File: config.mk
export PLATFORM = ihp-sg13g2
export DESIGN_NAME = mmio_led_pwm
export DESIGN_NICKNAME = d
export VERILOG_FILES = /design/src/rtl/mmio_led_pwm.sv
export SDC_FILE = /design/constraint.sdc
export NUM_CORES = 1
export LEC_CHECK = 0
export BUFFER_PORTS_ARGS = -buffer_cell sg13g2_buf_1
export CAP_MARGIN = 20
export CORE_ASPECT_RATIO = 0.5
export CORE_MARGIN = 25
export CORE_UTILIZATION = 59
export CTS_BUF_LIST = sg13g2_buf_4 sg13g2_buf_8 sg13g2_buf_16
export DETAILED_ROUTE_END_ITERATION = 8
export HOLD_SLACK_MARGIN = 0.12
export PLACE_DENSITY = 0.83
export SYNTH_ARGS = -nofsm -noshare
export SYNTH_HDL_FRONTEND = slang
export SYNTH_SLANG_ARGS = --single-unit
File: constraint.sdc
create_clock -name clk -period 1.7 [get_ports clk]
set_input_delay 0.34 -clock clk [delete_from_list [all_inputs] [get_ports clk]]
set_output_delay 0.34 -clock clk [all_outputs]
set_load 0.01 [all_outputs]
File: src/rtl/mmio_led_pwm.sv
// mmio_led_pwm: memory-mapped LED / RGB PWM peripheral with free-running
// microsecond and millisecond counters, occupying a 16-byte window that sits
// downstream of the processor's data-memory load/store port.
//
// Register map (offset = address[3:2]):
//   0x0 LED_CTRL  bit0 drives led
//   0x4 PWM_DUTY  [7:0] red, [15:8] green, [23:16] blue (shadow values)
//   0x8 MILLIS    read-only
//   0xC MICROS    read-only
module mmio_led_pwm #(
   parameter int unsigned CLK_HZ    = 12000000,
   parameter int unsigned PWM_BITS  = 8,
   parameter logic [31:0] BASE_ADDR = 32'hFFFF_FFF0
) (
   input  logic        clk,
   input  logic        reset,
   input  logic [31:0] address,
   input  logic        write_enable,
   input  logic        read_enable,
   input  logic [2:0]  funct3,
   input  logic [31:0] write_data,
   output logic [31:0] read_data,
   output logic        led,
   output logic        red,
   output logic        green,
   output logic        blue
);

   localparam int unsigned US_DIV  = CLK_HZ / 1000000;
   localparam int unsigned PRESC_W = (US_DIV > 1) ? $clog2(US_DIV) : 1;
   localparam logic [PRESC_W-1:0] PRESC_LAST = PRESC_W'(US_DIV - 1);
   localparam int unsigned NUM_CH  = 3;

   localparam logic [1:0] OFF_LED    = 2'd0;
   localparam logic [1:0] OFF_PWM    = 2'd1;
   localparam logic [1:0] OFF_MILLIS = 2'd2;
   localparam logic [1:0] OFF_MICROS = 2'd3;

   // ------------------------------------------------------------------
   // Address decode and byte-lane write enables
   // ------------------------------------------------------------------
   logic        hit;
   logic [1:0]  offset;
   logic [3:0]  lane_we;
   logic [31:0] lane_data;

   assign hit    = (address[31:4] == BASE_ADDR[31:4]);
   assign offset = address[3:2];

   // Steer right-aligned store data onto the byte lanes it targets; misaligned
   // half/word stores and window misses produce no lane enables at all.
   always_comb begin
      lane_we   = 4'b0000;
      lane_data = write_data;
      case (funct3)
         3'b000: begin
            lane_we[address[1:0]] = 1'b1;
            lane_data             = {4{write_data[7:0]}};
         end
         3'b001: begin
            if (!address[0]) begin
               lane_we = address[1] ? 4'b1100 : 4'b0011;
            end
            lane_data = {2{write_data[15:0]}};
         end
         default: begin
            if (address[1:0] == 2'b00) begin
               lane_we = 4'b1111;
            end
         end
      endcase
      if (!(write_enable && hit)) begin
         lane_we = 4'b0000;
      end
   end

   // Lane 3 of PWM_DUTY and the upper LED_CTRL lanes hold no storage.
   logic unused_bits;
   assign unused_bits = ^{lane_we[3], lane_data[31:24]};

   // ------------------------------------------------------------------
   // LED control
   // ------------------------------------------------------------------
   logic led_ctrl_reg;
   logic led_reg;

   // Store bit0 of lane 0 and register it once more onto the pin.
   always_ff @(posedge clk) begin
      if (reset) begin
         led_ctrl_reg <= 1'b0;
         led_reg      <= 1'b0;
      end else begin
         if (lane_we[0] && (offset == OFF_LED)) begin
            led_ctrl_reg <= lane_data[0];
         end
         led_reg <= led_ctrl_reg;
      end
   end

   assign led = led_reg;

   // ------------------------------------------------------------------
   // Microsecond / millisecond timebase
   // ------------------------------------------------------------------
   logic [PRESC_W-1:0] presc_reg;
   logic [9:0]         us_sub_reg;
   logic [31:0]        micros_reg;
   logic [31:0]        millis_reg;
   logic               us_tick;

   assign us_tick = (presc_reg == PRESC_LAST);

   // Prescale clk down to 1 us ticks, then count 1000 ticks per millisecond.
   always_ff @(posedge clk) begin
      if (reset) begin
         presc_reg  <= '0;
         us_sub_reg <= '0;
         micros_reg <= '0;
         millis_reg <= '0;
      end else begin
         if (us_tick) begin
            presc_reg  <= '0;
            micros_reg <= micros_reg + 32'd1;
            if (us_sub_reg == 10'd999) begin
               us_sub_reg <= '0;
               millis_reg <= millis_reg + 32'd1;
            end else begin
               us_sub_reg <= us_sub_reg + 10'd1;
            end
         end else begin
            presc_reg <= presc_reg + 1'b1;
         end
      end
   end

   // ------------------------------------------------------------------
   // PWM
   // ------------------------------------------------------------------
   logic [PWM_BITS-1:0]        pwm_cnt_reg;
   logic                       pwm_wrap;
   logic [NUM_CH*PWM_BITS-1:0] shadow_bus;
   logic [NUM_CH-1:0]          pwm_out;

   assign pwm_wrap = (pwm_cnt_reg == {PWM_BITS{1'b1}});

   // Free-running period counter shared by all channels.
   always_ff @(posedge clk) begin
      if (reset) begin
         pwm_cnt_reg <= '0;
      end else begin
         pwm_cnt_reg <= pwm_cnt_reg + 1'b1;
      end
   end

   generate
      for (genvar gi = 0; gi < NUM_CH; gi++) begin : g_ch
         logic [PWM_BITS-1:0] shadow_reg;
         logic [PWM_BITS-1:0] active_reg;
         logic                out_reg;

         // Software writes land in the shadow; the active duty only changes at
         // the period boundary so a period is never cut short or stretched.
         always_ff @(posedge clk) begin
            if (reset) begin
               shadow_reg <= '0;
               active_reg <= '0;
               out_reg    <= 1'b0;
            end else begin
               if (lane_we[gi] && (offset == OFF_PWM)) begin
                  shadow_reg <= lane_data[gi*8 +: PWM_BITS];
               end
               if (pwm_wrap) begin
                  active_reg <= shadow_reg;
               end
               out_reg <= (pwm_cnt_reg < active_reg);
            end
         end

         assign shadow_bus[gi*PWM_BITS +: PWM_BITS] = shadow_reg;
         assign pwm_out[gi] = out_reg;
      end
   endgenerate

   assign red   = pwm_out[0];
   assign green = pwm_out[1];
   assign blue  = pwm_out[2];

   // ------------------------------------------------------------------
   // Read path
   // ------------------------------------------------------------------
   logic [31:0] read_value;
   logic [31:0] read_data_reg;

   // Full-word register value for the addressed offset; misses read zero.
   always_comb begin
      read_value = '0;
      case (offset)
         OFF_LED:    read_value = {31'b0, led_ctrl_reg};
         OFF_PWM:    read_value = {8'b0, shadow_bus};
         OFF_MILLIS: read_value = millis_reg;
         OFF_MICROS: read_value = micros_reg;
         default:    read_value = '0;
      endcase
      if (!hit) begin
         read_value = '0;
      end
   end

   // Capture on the load strobe and hold until the next load; a store in the
   // same cycle is not visible here because register state updates afterward.
   always_ff @(posedge clk) begin
      if (reset) begin
         read_data_reg <= '0;
      end else if (read_enable) begin
         read_data_reg <= read_value;
      end
   end

   assign read_data = read_data_reg;

endmodule

[Word level (Yosys, flattened, before mapping)]
Index checks and enable logic that the tools add are counted.
Word-level totals
  bits in registers: 171
Operators by class
  add/subtract/negate cells: 5
  $lt $le $gt $ge: 5
  equality and inequality tests: 8
  muxes and demuxes: 11
  reductions and logical operators: 11
Operator list (number)
  $pmux 32 s4: 1
  $add 32x1->32 const B: 2
  $pmux 24 s2: 1
  $mux 32: 1
  $eq 28x28->1 const B: 1
  $lt 8x8->1: 3
  $mux 3: 4
  $add 10x1->10 const B: 1
  $eq 10x10->1 const B: 1
  $mux 10: 1
  $add 8x1->8 const B: 1
  $eq 8x8->1 const B: 1
  $logic_and 1x1->1: 6
  $pmux 3 s2: 1
  $add 4x1->4 const B: 1
  $eq 2x2->1 const B: 2
  $eq 4x4->1 const B: 1
  $logic_not 2->1: 2
  $eq 3x1->1 const B: 1
  $logic_not 3->1: 1
  $lt 2x3->1 const B: 1
  $demux 1 s2: 1
  $eq 2x1->1 const B: 1
  $ge 2x1->1 const B: 1
  other kinds (3): 3

[Longest topological paths before layout]
Gate-level depths: netlist (run 1).
  depth after elaboration: 7
  depth in mapped cells: 9
  depth with buffers taken out: 6

[Least setup slack after synthesis (run 1)]
OpenSTA, ideal clock, no wires.
  kind: reg2reg
  start point: reg millis_reg[0]
  end point: reg millis_reg[31]
  library setup time: 0.118 ns
  arrival time: 1.399 ns
  required time: 1.582 ns
  path slack: 0.183 ns
  stages on the path, launching flop included: 10
  buffers on the path: 3
  path through: dfrbpq_1 -> buf_8 -> and4_1 -> buf_8 -> nand4_1 -> or3_1 -> buf_4 -> nor4_2 -> nand3_1 -> mux2_1
On the way
  cells in the longest elaborated chain, start to end: 1
RTL lines
  start: declaration: RTL line 108  | logic [31:0] millis_reg;
  start signal: assignment: RTL line 126  | millis_reg <= millis_reg + 32'd1;
  $add 32x1->32: RTL line 126
No other way between the ends.
A chain may end at the register's enable or synchronous reset.

[Worst setup path in the final report (run 1)]
  start point: reg millis_reg[8]
  end point: reg millis_reg[28]
The elaborated chain is that of the path after synthesis.

==> results of run 1 <==
-- per-stage QoR --
step	total power, mW	util [%]
global placement	5.77	69.9
detailed placement	5.78	69.9
floorplan	5.68	-
CTS	9.91	76.0
finish	9.91	76.1
global route	10.1	76.1
-- layer usage --
| layer | global-route usage (%) | vias up |
|---|---|---|
| Metal5 | 0 | - |
| Metal4 | 0.143 | 0 |
| Metal3 | 13.3 | 275 |
| Metal2 | 25.8 | 3667 |
| Metal1 | - | 4075 |
-- cell usage after synthesis --
library cell	n
mux2_1	52
a221oi_1	4
nand2_2	1
nor3_1	22
nor2_1	145
a21oi_1	82
tiehi	1
a22oi_1	32
nor2_2	2
nand3b_1	4
nor4_1	7
buf_2	12
or4_1	7
nor2b_1	26
and4_1	6
and3_1	3
buf_4	2
or2_1	3
mux4_1	1
or3_1	5
nor3_2	2
dfrbpq_1	171
nand2b_1	34
buf_1	61
o21ai_1	25
xor2_1	32
nor4_2	6
nand2_1	113
xnor2_1	35
nand4_1	33
a21o_1	1
buf_8	2
and2_1	7
nand3_1	28
inv_1	33
-- layout make-up --
type                    count  area (sq um)
repair buffers            213          1690
fillers                  1103          6390
multi-input cells         718          7290
clock buffers              49          1500
inverters                  33           180
tie cells                 171          1240
clock inverters            11          59.9
flip-flops and latches    171          8380
-- timing repair --
item | 4_1_cts | 5_1_grt
endpoints found under the hold margin | 0 | 0
gates resized for setup | 0 | 2
pin swaps | 2 | 3
setup buffers | 5 | 2
setup endpoints to repair | 3 | 17
hold buffers | 0 | 0
-- logic make-up (layout without fill, tap and decap cells) --
kind of cell              after synthesis  count (layout)
AOI/OAI and AO/OA                     144             144
xor gates and xnor gates               67              67
buffers and inverters                 110             306
DFF                                   171             171
muxes                                  53              53
other                                   1             171
and+or+nand+nor                       454             454
-- critical path: stages (launching register included) --
cell	delay [ns]
dfrbpq_1	0.25
and4_1	0.24
nand4_1	0.20
or3_1	0.22
buf_2	0.15
nor4_1	0.23
xnor2_1	0.14
nor2_1	0.06
-- power by group through the flow --
stage | sequential (mW) | combinational [mW] | clock [mW]
floorplan | 5.51 | 0.170 | 0
global placement | 5.51 | 0.251 | 0
detailed placement | 5.52 | 0.260 | 0
CTS | 5.47 | 0.262 | 4.18
global route | 5.46 | 0.302 | 4.38
finish | 5.47 | 0.275 | 4.17
-- worst min-delay path by stage --
stage                             to  cells after the start          start
2_1_floorplan                    led                      1   led_ctrl_reg
3_3_place_gp            presc_reg[0]                      1   presc_reg[0]
3_5_place_dp            presc_reg[0]                      1   presc_reg[0]
4_1_cts        g_ch[0].shadow_reg[6]                      3  write_data[6]
5_1_grt        g_ch[0].shadow_reg[7]                      3  write_data[7]
6_report       g_ch[0].shadow_reg[1]                      3  write_data[1]
==> impl_metrics.json, run 1 <==
{
  "ys_seq_area_share_pct": 50.9,
  "crit_start": "millis_reg[8]",
  "drv_slew": 0,
  "ys_seq_elements": 171,
  "synth_mux_area_share_pct": 5.96,
  "antenna_found_initial": 0,
  "synth_compound_area_share_pct": 8.43,
  "drv_fanout": 1,
  "overflow": 0,
  "viasPerCell": 5.87,
  "synth_area_leaders": "dfrbpq_1 51%, nor2_1 6.4%, mux2_1 5.7%",
  "critPathMaxFanout": 8,
  "dpl_worst_slack_ns": -0.0285,
  "finClkSkew_ns": 0.00748,
  "start_util_pct": 61.6,
  "fin_nets": 1428,
  "cts_max_path_buffers": 3,
  "whs_ns": 0.179,
  "required_ns": 1.95,
  "die_area_sq_mm": 0.0481,
  "violations": "max-fanout violations",
  "dp_hpwl_um": 26700,
  "n_antenna_cell": 0,
  "pwr_density_cell_mw_per_mm2": 487,
  "wl_metal4_um": 1620,
  "grt_pass1_wl_um": 54000,
  "yosysTopAreaCellShare_pct": 50.9,
  "power_frac_seq_pct": 55.2,
  "startpoint_type": "flip-flop",
  "core_sq_mm": 0.0267,
  "internal_power_mw": 8.37,
  "critical_path.endpoint": "millis_reg[28]",
  "rrSetupSlack_ns": 0.11,
  "dpl_cell_area_sq_mm": 0.0187,
  "final_cell_mix": "189 x buf_1, 171 x dfrbpq_1, 171 x tiehi, 145 x nor2_1, 113 x nand2_1",
  "critPathKind": "reg -> reg",
  "fp.dieH_um": 168,
  "num_rows": 30,
  "synth.cell_area_sq_mm": 0.0165,
  "drive_above_1_share_pct": 6.22,
  "maxCapViolCount": 0,
  "synth-simple-area-share_pct": 23.9,
  "clock-sinks": 171,
  "critPathCaptureType": "flip-flop",
  "num_vias": 8017,
  "fp.dieW_um": 286,
  "grt_max_degree": 17,
  "power_frac_clock_pct": 42.1,
  "fin_crit_sh_pct": 93.7,
  "taps": 0,
  "finalWirelength_um": 34700,
  "synth_area_leader_cell": "dfrbpq_1",
  "fin_tns_setup_ns": 0,
  "setup_viol_count_final": 0,
  "p_leak_nw": 523,
  "fmax_mhz": 628,
  "syn_inst": 1000,
  "p_switching_mw": 1.54,
  "ir_drop_v": 0.00828,
  "yosysWarnings": 1,
  "synth_comb_area_leader": "simple AND/OR/NAND/NOR gates",
  "htree_levels": 5,
  "clk_latency_ns": 0.37,
  "relSlewSlack_pct": 87.6,
  "port-buffer-count": 98,
  "gp_congestion": 0.476,
  "rr_startpoint": "millis_reg[8]",
  "ctsRootBufferMaster": "buf_8",
  "fin_area_sq_mm": 0.0203,
  "hold_violations": 0,
  "power_frac_comb_pct": 2.8,
  "drc": 0,
  "layout_commonest_cell": "buf_1",
  "ant_nets": 0,
  "wl_metal3_um": 13600,
  "maxUsedRoutingLayer": "Metal4",
  "layout_setup_ws_ns": 0.107,
  "dr.pass1.iters": 6,
  "wl_per_cell_um": 25.4,
  "ys_types": 35,
  "grt_pass1_vias": 7747,
  "layout_min_cycle_time_ns": 1.59,
  "stdcell_count": 1366,
  "syn_avg_cell_area_sq_um": 16.5,
  "io_pins": 107,
  "cts_tree": "built",
  "place_inst": 1299,
  "worstPathArrival_ns": 1.84,
  "regToRegEndpoint": "millis_reg[28]",
  "drt_iter0_drc": 687,
  "path_clk_slew_ns": 0.03,
  "syn_to_final_growth_pct": 23.5,
  "status": "finished with violations",
  "reg2reg_depth": 7,
  "wl_metal2_um": 19500,
  "synth_xor_area_share_pct": 5.91,
  "numCtsBuffers": 49,
  "swShare_pct": 15.6,
  "tightest_slew_ns": 0.311,
  "track_usage_pct": 9.48,
  "min_path_type": "in -> reg"
}
No activity file was read; power rests on OpenSTA's default activity.
==> inputs of run 2 (changes only) <==
- CELL_PAD_IN_SITES_DETAIL_PLACEMENT: unset -> 0
- CELL_PAD_IN_SITES_GLOBAL_PLACEMENT: unset -> 1
- CORE_UTILIZATION: 59 -> 47
- PLACE_DENSITY: 0.83 -> unset
- PLACE_DENSITY_LB_ADDON: unset -> 0.3
==> impl_metrics.json, run 2 (synthesis results as in run 1) <==
{
  "status": "finished with violations",
  "violations": "max-fanout violations",
  "fin_tns_setup_ns": 0,
  "start_util_pct": 48.5,
  "grt_pass1_vias": 7771,
  "register_area_sq_mm": 0.00838,
  "dpl_cell_area_sq_mm": 0.0187,
  "setup_viol_count_final": 0,
  "finClkSkew_ns": 0.00804,
  "ant_nets": 0,
  "worstPathArrival_ns": 1.84,
  "final_cell_mix": "177 x buf_1, 171 x dfrbpq_1, 171 x tiehi, 145 x nor2_1, 113 x nand2_1",
  "dp_hpwl_um": 26000,
  "path_clk_slew_ns": 0.03,
  "syn_to_final_growth_pct": 23.2,
  "num_vias": 7489,
  "cts_tree": "built",
  "maxCapViolCount": 0,
  "drc": 0,
  "n_antenna_cell": 0,
  "multi_input_area_sq_mm": 0.00728,
  "taps": 0,
  "grt_pass1_wl_um": 51700,
  "drv_slew": 0,
  "layout_min_cycle_time_ns": 1.59,
  "ctsRootBufferMaster": "buf_8",
  "htree_levels": 5,
  "p_leak_nw": 955,
  "grt_setup_unrepaired": "no",
  "cts_max_path_buffers": 3,
  "fp.dieW_um": 315,
  "clk_latency_ns": 0.37,
  "ir_drop_v": 0.00856,
  "hold_violations": 0,
  "overflow": 0,
  "drt_iter0_drc": 397,
  "critPathCaptureType": "flip-flop",
  "clock-sinks": 171,
  "ctsResizeCount": 0,
  "drive_above_1_share_pct": 6.41,
  "critPathKind": "reg -> reg",
  "port-buffer-count": 98,
  "core_sq_mm": 0.0339,
  "finalWirelength_um": 33000,
  "relSlewSlack_pct": 82.7,
  "numCtsBuffers": 49,
  "fmax_mhz": 629,
  "num_rows": 34,
  "antenna_found_initial": 0,
  "required_ns": 1.95,
  "track_usage_pct": 7.61,
  "drv_fanout": 1,
  "die_area_sq_mm": 0.0574,
  "viasPerCell": 5.52,
  "io_pins": 107,
  "n_fill_cell": 1772,
  "critPathMaxFanout": 4,
  "startpoint_type": "flip-flop",
  "gp_congestion": 0.462,
  "layout_commonest_cell": "buf_1",
  "grt_max_degree": 17,
  "fin_nets": 1419,
  "fp.dieH_um": 182,
  "fin_crit_sh_pct": 93.5,
  "min_path_type": "in -> reg",
  "tightest_slew_ns": 0.434,
  "pwr_density_cell_mw_per_mm2": 487,
  "fin_util_pct": 59.8,
  "fin_area_sq_mm": 0.0203,
  "dr.pass1.iters": 5,
  "wl_per_cell_um": 24.3,
  "rrSetupSlack_ns": 0.11
}
==> run 2: timing repair <==
item                                    CTS  global route
setup buffers                             0             1
endpoints found under the setup margin    0             2
hold buffers                              0             0
==> run 2: per-stage QoR <==
step / total power [mW] / cells / setup slack, ns / hold slack [ns]
after floorplan: 5.68 / 1170 / 0.183 / 0.267
after global placement: 5.77 / 1295 / 0.0209 / 0.281
after detailed placement: 5.78 / 1296 / 0.0000553 / 0.287
after CTS: 9.94 / 1356 / 0.138 / 0.166
after global routing: 10.2 / 1357 / 0.000882 / 0.163
final: 9.89 / 1357 / 0.111 / 0.195
==> run 2: layout make-up <==
class / count / area share [%]
Sequential cell: 171 / 41.3
Multi-Input combinational cell: 718 / 35.9
Timing Repair Buffer: 204 / 8.16
Clock buffer: 49 / 7.41
Tie cell: 171 / 6.11
Inverter: 33 / 0.885
Clock inverter: 11 / 0.295
==> run 2: worst max-delay path, cell delays in order (launching register included) <==
cell and delay (ns):
dfrbpq_1 0.22, and4_1 0.23, nand4_1 0.15, buf_1 0.14
or3_1 0.19, nor4_2 0.21, nand3_1 0.16, mux2_1 0.16
==> run 2: final timing paths <==
| kind | from | endpoint | cells after the start |
|---|---|---|---|
| max | millis_reg[2] | millis_reg[31] | 7 |
| min | write_data[6] | g_ch[0].shadow_reg[6] | 3 |
| max reg2reg | millis_reg[2] | millis_reg[31] | 7 |
| min reg2reg | presc_reg[0] | presc_reg[0] | 1 |
==> run 2: layer usage <==
layer   wire [um]  GRT usage [%]
Metal4        628              0
Metal3      13400           11.6
Metal5          0              0
Metal2      18900           19.7
==> run 2: power by group <==
| group | switching [mW] | internal (mW) |
|---|---|---|
| combinational | 0.168 | 0.0978 |
| clock | 1.34 | 2.81 |
| sequential | 0.00835 | 5.46 |
==> inputs of run 3 (changes only) <==
- PLACE_DENSITY_LB_ADDON: 0.3 -> 0.12
==> impl_metrics.json, run 3 (synthesis results as in run 1) <==
{
  "grt_pass1_vias": 7785,
  "port-buffer-count": 98,
  "clk_latency_ns": 0.37,
  "hold_buffers": 0,
  "n_fill_cell": 1864,
  "internal_power_mw": 8.36,
  "core_sq_mm": 0.0339,
  "final_cell_mix": "187 x buf_1, 171 x dfrbpq_1, 171 x tiehi, 145 x nor2_1, 113 x nand2_1",
  "status": "finished with violations",
  "drc": 0,
  "hold_depth": 3,
  "required_ns": 1.95,
  "start_util_pct": 48.5,
  "antenna_found_initial": 0,
  "layout_min_cycle_time_ns": 1.57,
  "drive_above_1_share_pct": 5.96,
  "n_antenna_cell": 0,
  "relSlewSlack_pct": 88.5,
  "num_rows": 34,
  "finalWirelength_um": 32600,
  "ant_nets": 0,
  "fin_crit_sh_pct": 92.3,
  "wl_metal3_um": 14100,
  "num_vias": 7335,
  "dp_hpwl_um": 26100,
  "clock-sinks": 171,
  "grt_pass1_wl_um": 51500,
  "dpl_cell_area_sq_mm": 0.0187,
  "overflow": 0,
  "p_total_mw": 9.90,
  "critPathKind": "reg -> reg",
  "die_area_sq_mm": 0.0574,
  "fin_area_sq_mm": 0.0203,
  "swShare_pct": 15.5,
  "critPathCaptureType": "flip-flop",
  "ctsRootBufferMaster": "buf_8",
  "io_pins": 107,
  "htree_levels": 5,
  "taps": 0,
  "fin_nets": 1422,
  "worstPathArrival_ns": 1.82,
  "wl_per_cell_um": 24.0,
  "fp.dieW_um": 315,
  "drt_iter0_drc": 338,
  "multi_input_area_sq_mm": 0.00729,
  "violations": "max-fanout violations",
  "drv_slew": 0,
  "track_usage_pct": 7.60,
  "register_area_sq_mm": 0.00838,
  "p_leak_nw": 935,
  "grt_setup_unrepaired": "no",
  "dpl_worst_slack_ns": -0.0265,
  "fmax_mhz": 637,
  "stdcell_count": 1360,
  "drv_fanout": 1,
  "maxCapViolCount": 0,
  "gp_congestion": 0.466,
  "tightest_slew_ns": 0.288,
  "wl_metal4_um": 680,
  "pwr_density_cell_mw_per_mm2": 488,
  "min_path_type": "in -> reg",
  "startpoint_type": "flip-flop",
  "layout_setup_ws_ns": 0.131,
  "fp.dieH_um": 182,
  "numCtsBuffers": 49,
  "reg2reg_depth": 7,
  "dr.pass1.iters": 5,
  "power_frac_comb_pct": 2.6,
  "grt_max_degree": 17,
  "cts_max_path_buffers": 3,
  "power_frac_clock_pct": 42.1,
  "p_switching_mw": 1.53,
  "hold_violations": 0,
  "finClkSkew_ns": 0.00549,
  "setup_viol_count_final": 0,
  "syn_to_final_growth_pct": 23.0,
  "power_frac_seq_pct": 55.3,
  "path_clk_slew_ns": 0.03,
  "wl_metal2_um": 17900,
  "viasPerCell": 5.39,
  "place_inst": 1298,
  "layout_commonest_cell": "buf_1",
  "cts_tree": "built",
  "ir_drop_v": 0.00944,
  "critPathMaxFanout": 4
}
run 3: final timing paths:
check / startpoint / end / slack [ns]
worst max register to register: millis_reg[2] / millis_reg[23] / 0.13
worst min-delay path: write_data[1] / g_ch[0].shadow_reg[1] / 0.22
worst min register to register: presc_reg[0] / presc_reg[0] / 0.29
worst max-delay path: millis_reg[2] / millis_reg[23] / 0.13
run 3: timing repair:
action,CTS,global route
setup buffers,0,2
endpoints found under the setup margin,0,11
resized for setup,0,1
run 3: cell type report:
class,count,area share [%]
Inverter,33,0.886
Clock inverter,11,0.295
Clock buffer,49,7.42
Multi-Input combinational cell,718,36.0
Tie cell,171,6.12
Timing Repair Buffer,207,7.96
Sequential cell,171,41.3
run 3: critical path, cell delays in order, from the launching register on:
cell	delay (ns)
dfrbpq_1	0.21
and4_1	0.19
nand4_1	0.20
buf_1	0.14
nor3_2	0.15
and4_1	0.24
nand4_1	0.15
mux2_1	0.16
run 3: metrics by stage:
stage	utilization [%]	hold slack, ns	setup TNS, ns
3_5_place_dp	55.0	0.286	-0.0265
2_1_floorplan	-	0.267	0
5_1_grt	59.7	0.208	0
3_3_place_gp	54.9	0.280	0
6_report	59.7	0.219	0
4_1_cts	59.6	0.195	0
run 3: routing by layer:
| metal | track usage, % | vias to the layer above | share of wire, % |
|---|---|---|---|
| Metal1 | - | 4062 | - |
| Metal4 | 0 | 0 | 2.1 |
| Metal2 | 18.6 | 3186 | 55 |
| Metal5 | 0 | - | 0 |
| Metal3 | 12.4 | 87 | 43 |
run 3: power groups by stage:
stage                     sequential [mW]  combinational (mW)  clock, mW
after detailed placement             5.52               0.255          0
final                                5.47               0.262       4.17
after floorplan                      5.51               0.170          0
after CTS                            5.47               0.256       4.21
after global placement               5.52               0.251          0
after global routing                 5.46               0.295       4.42
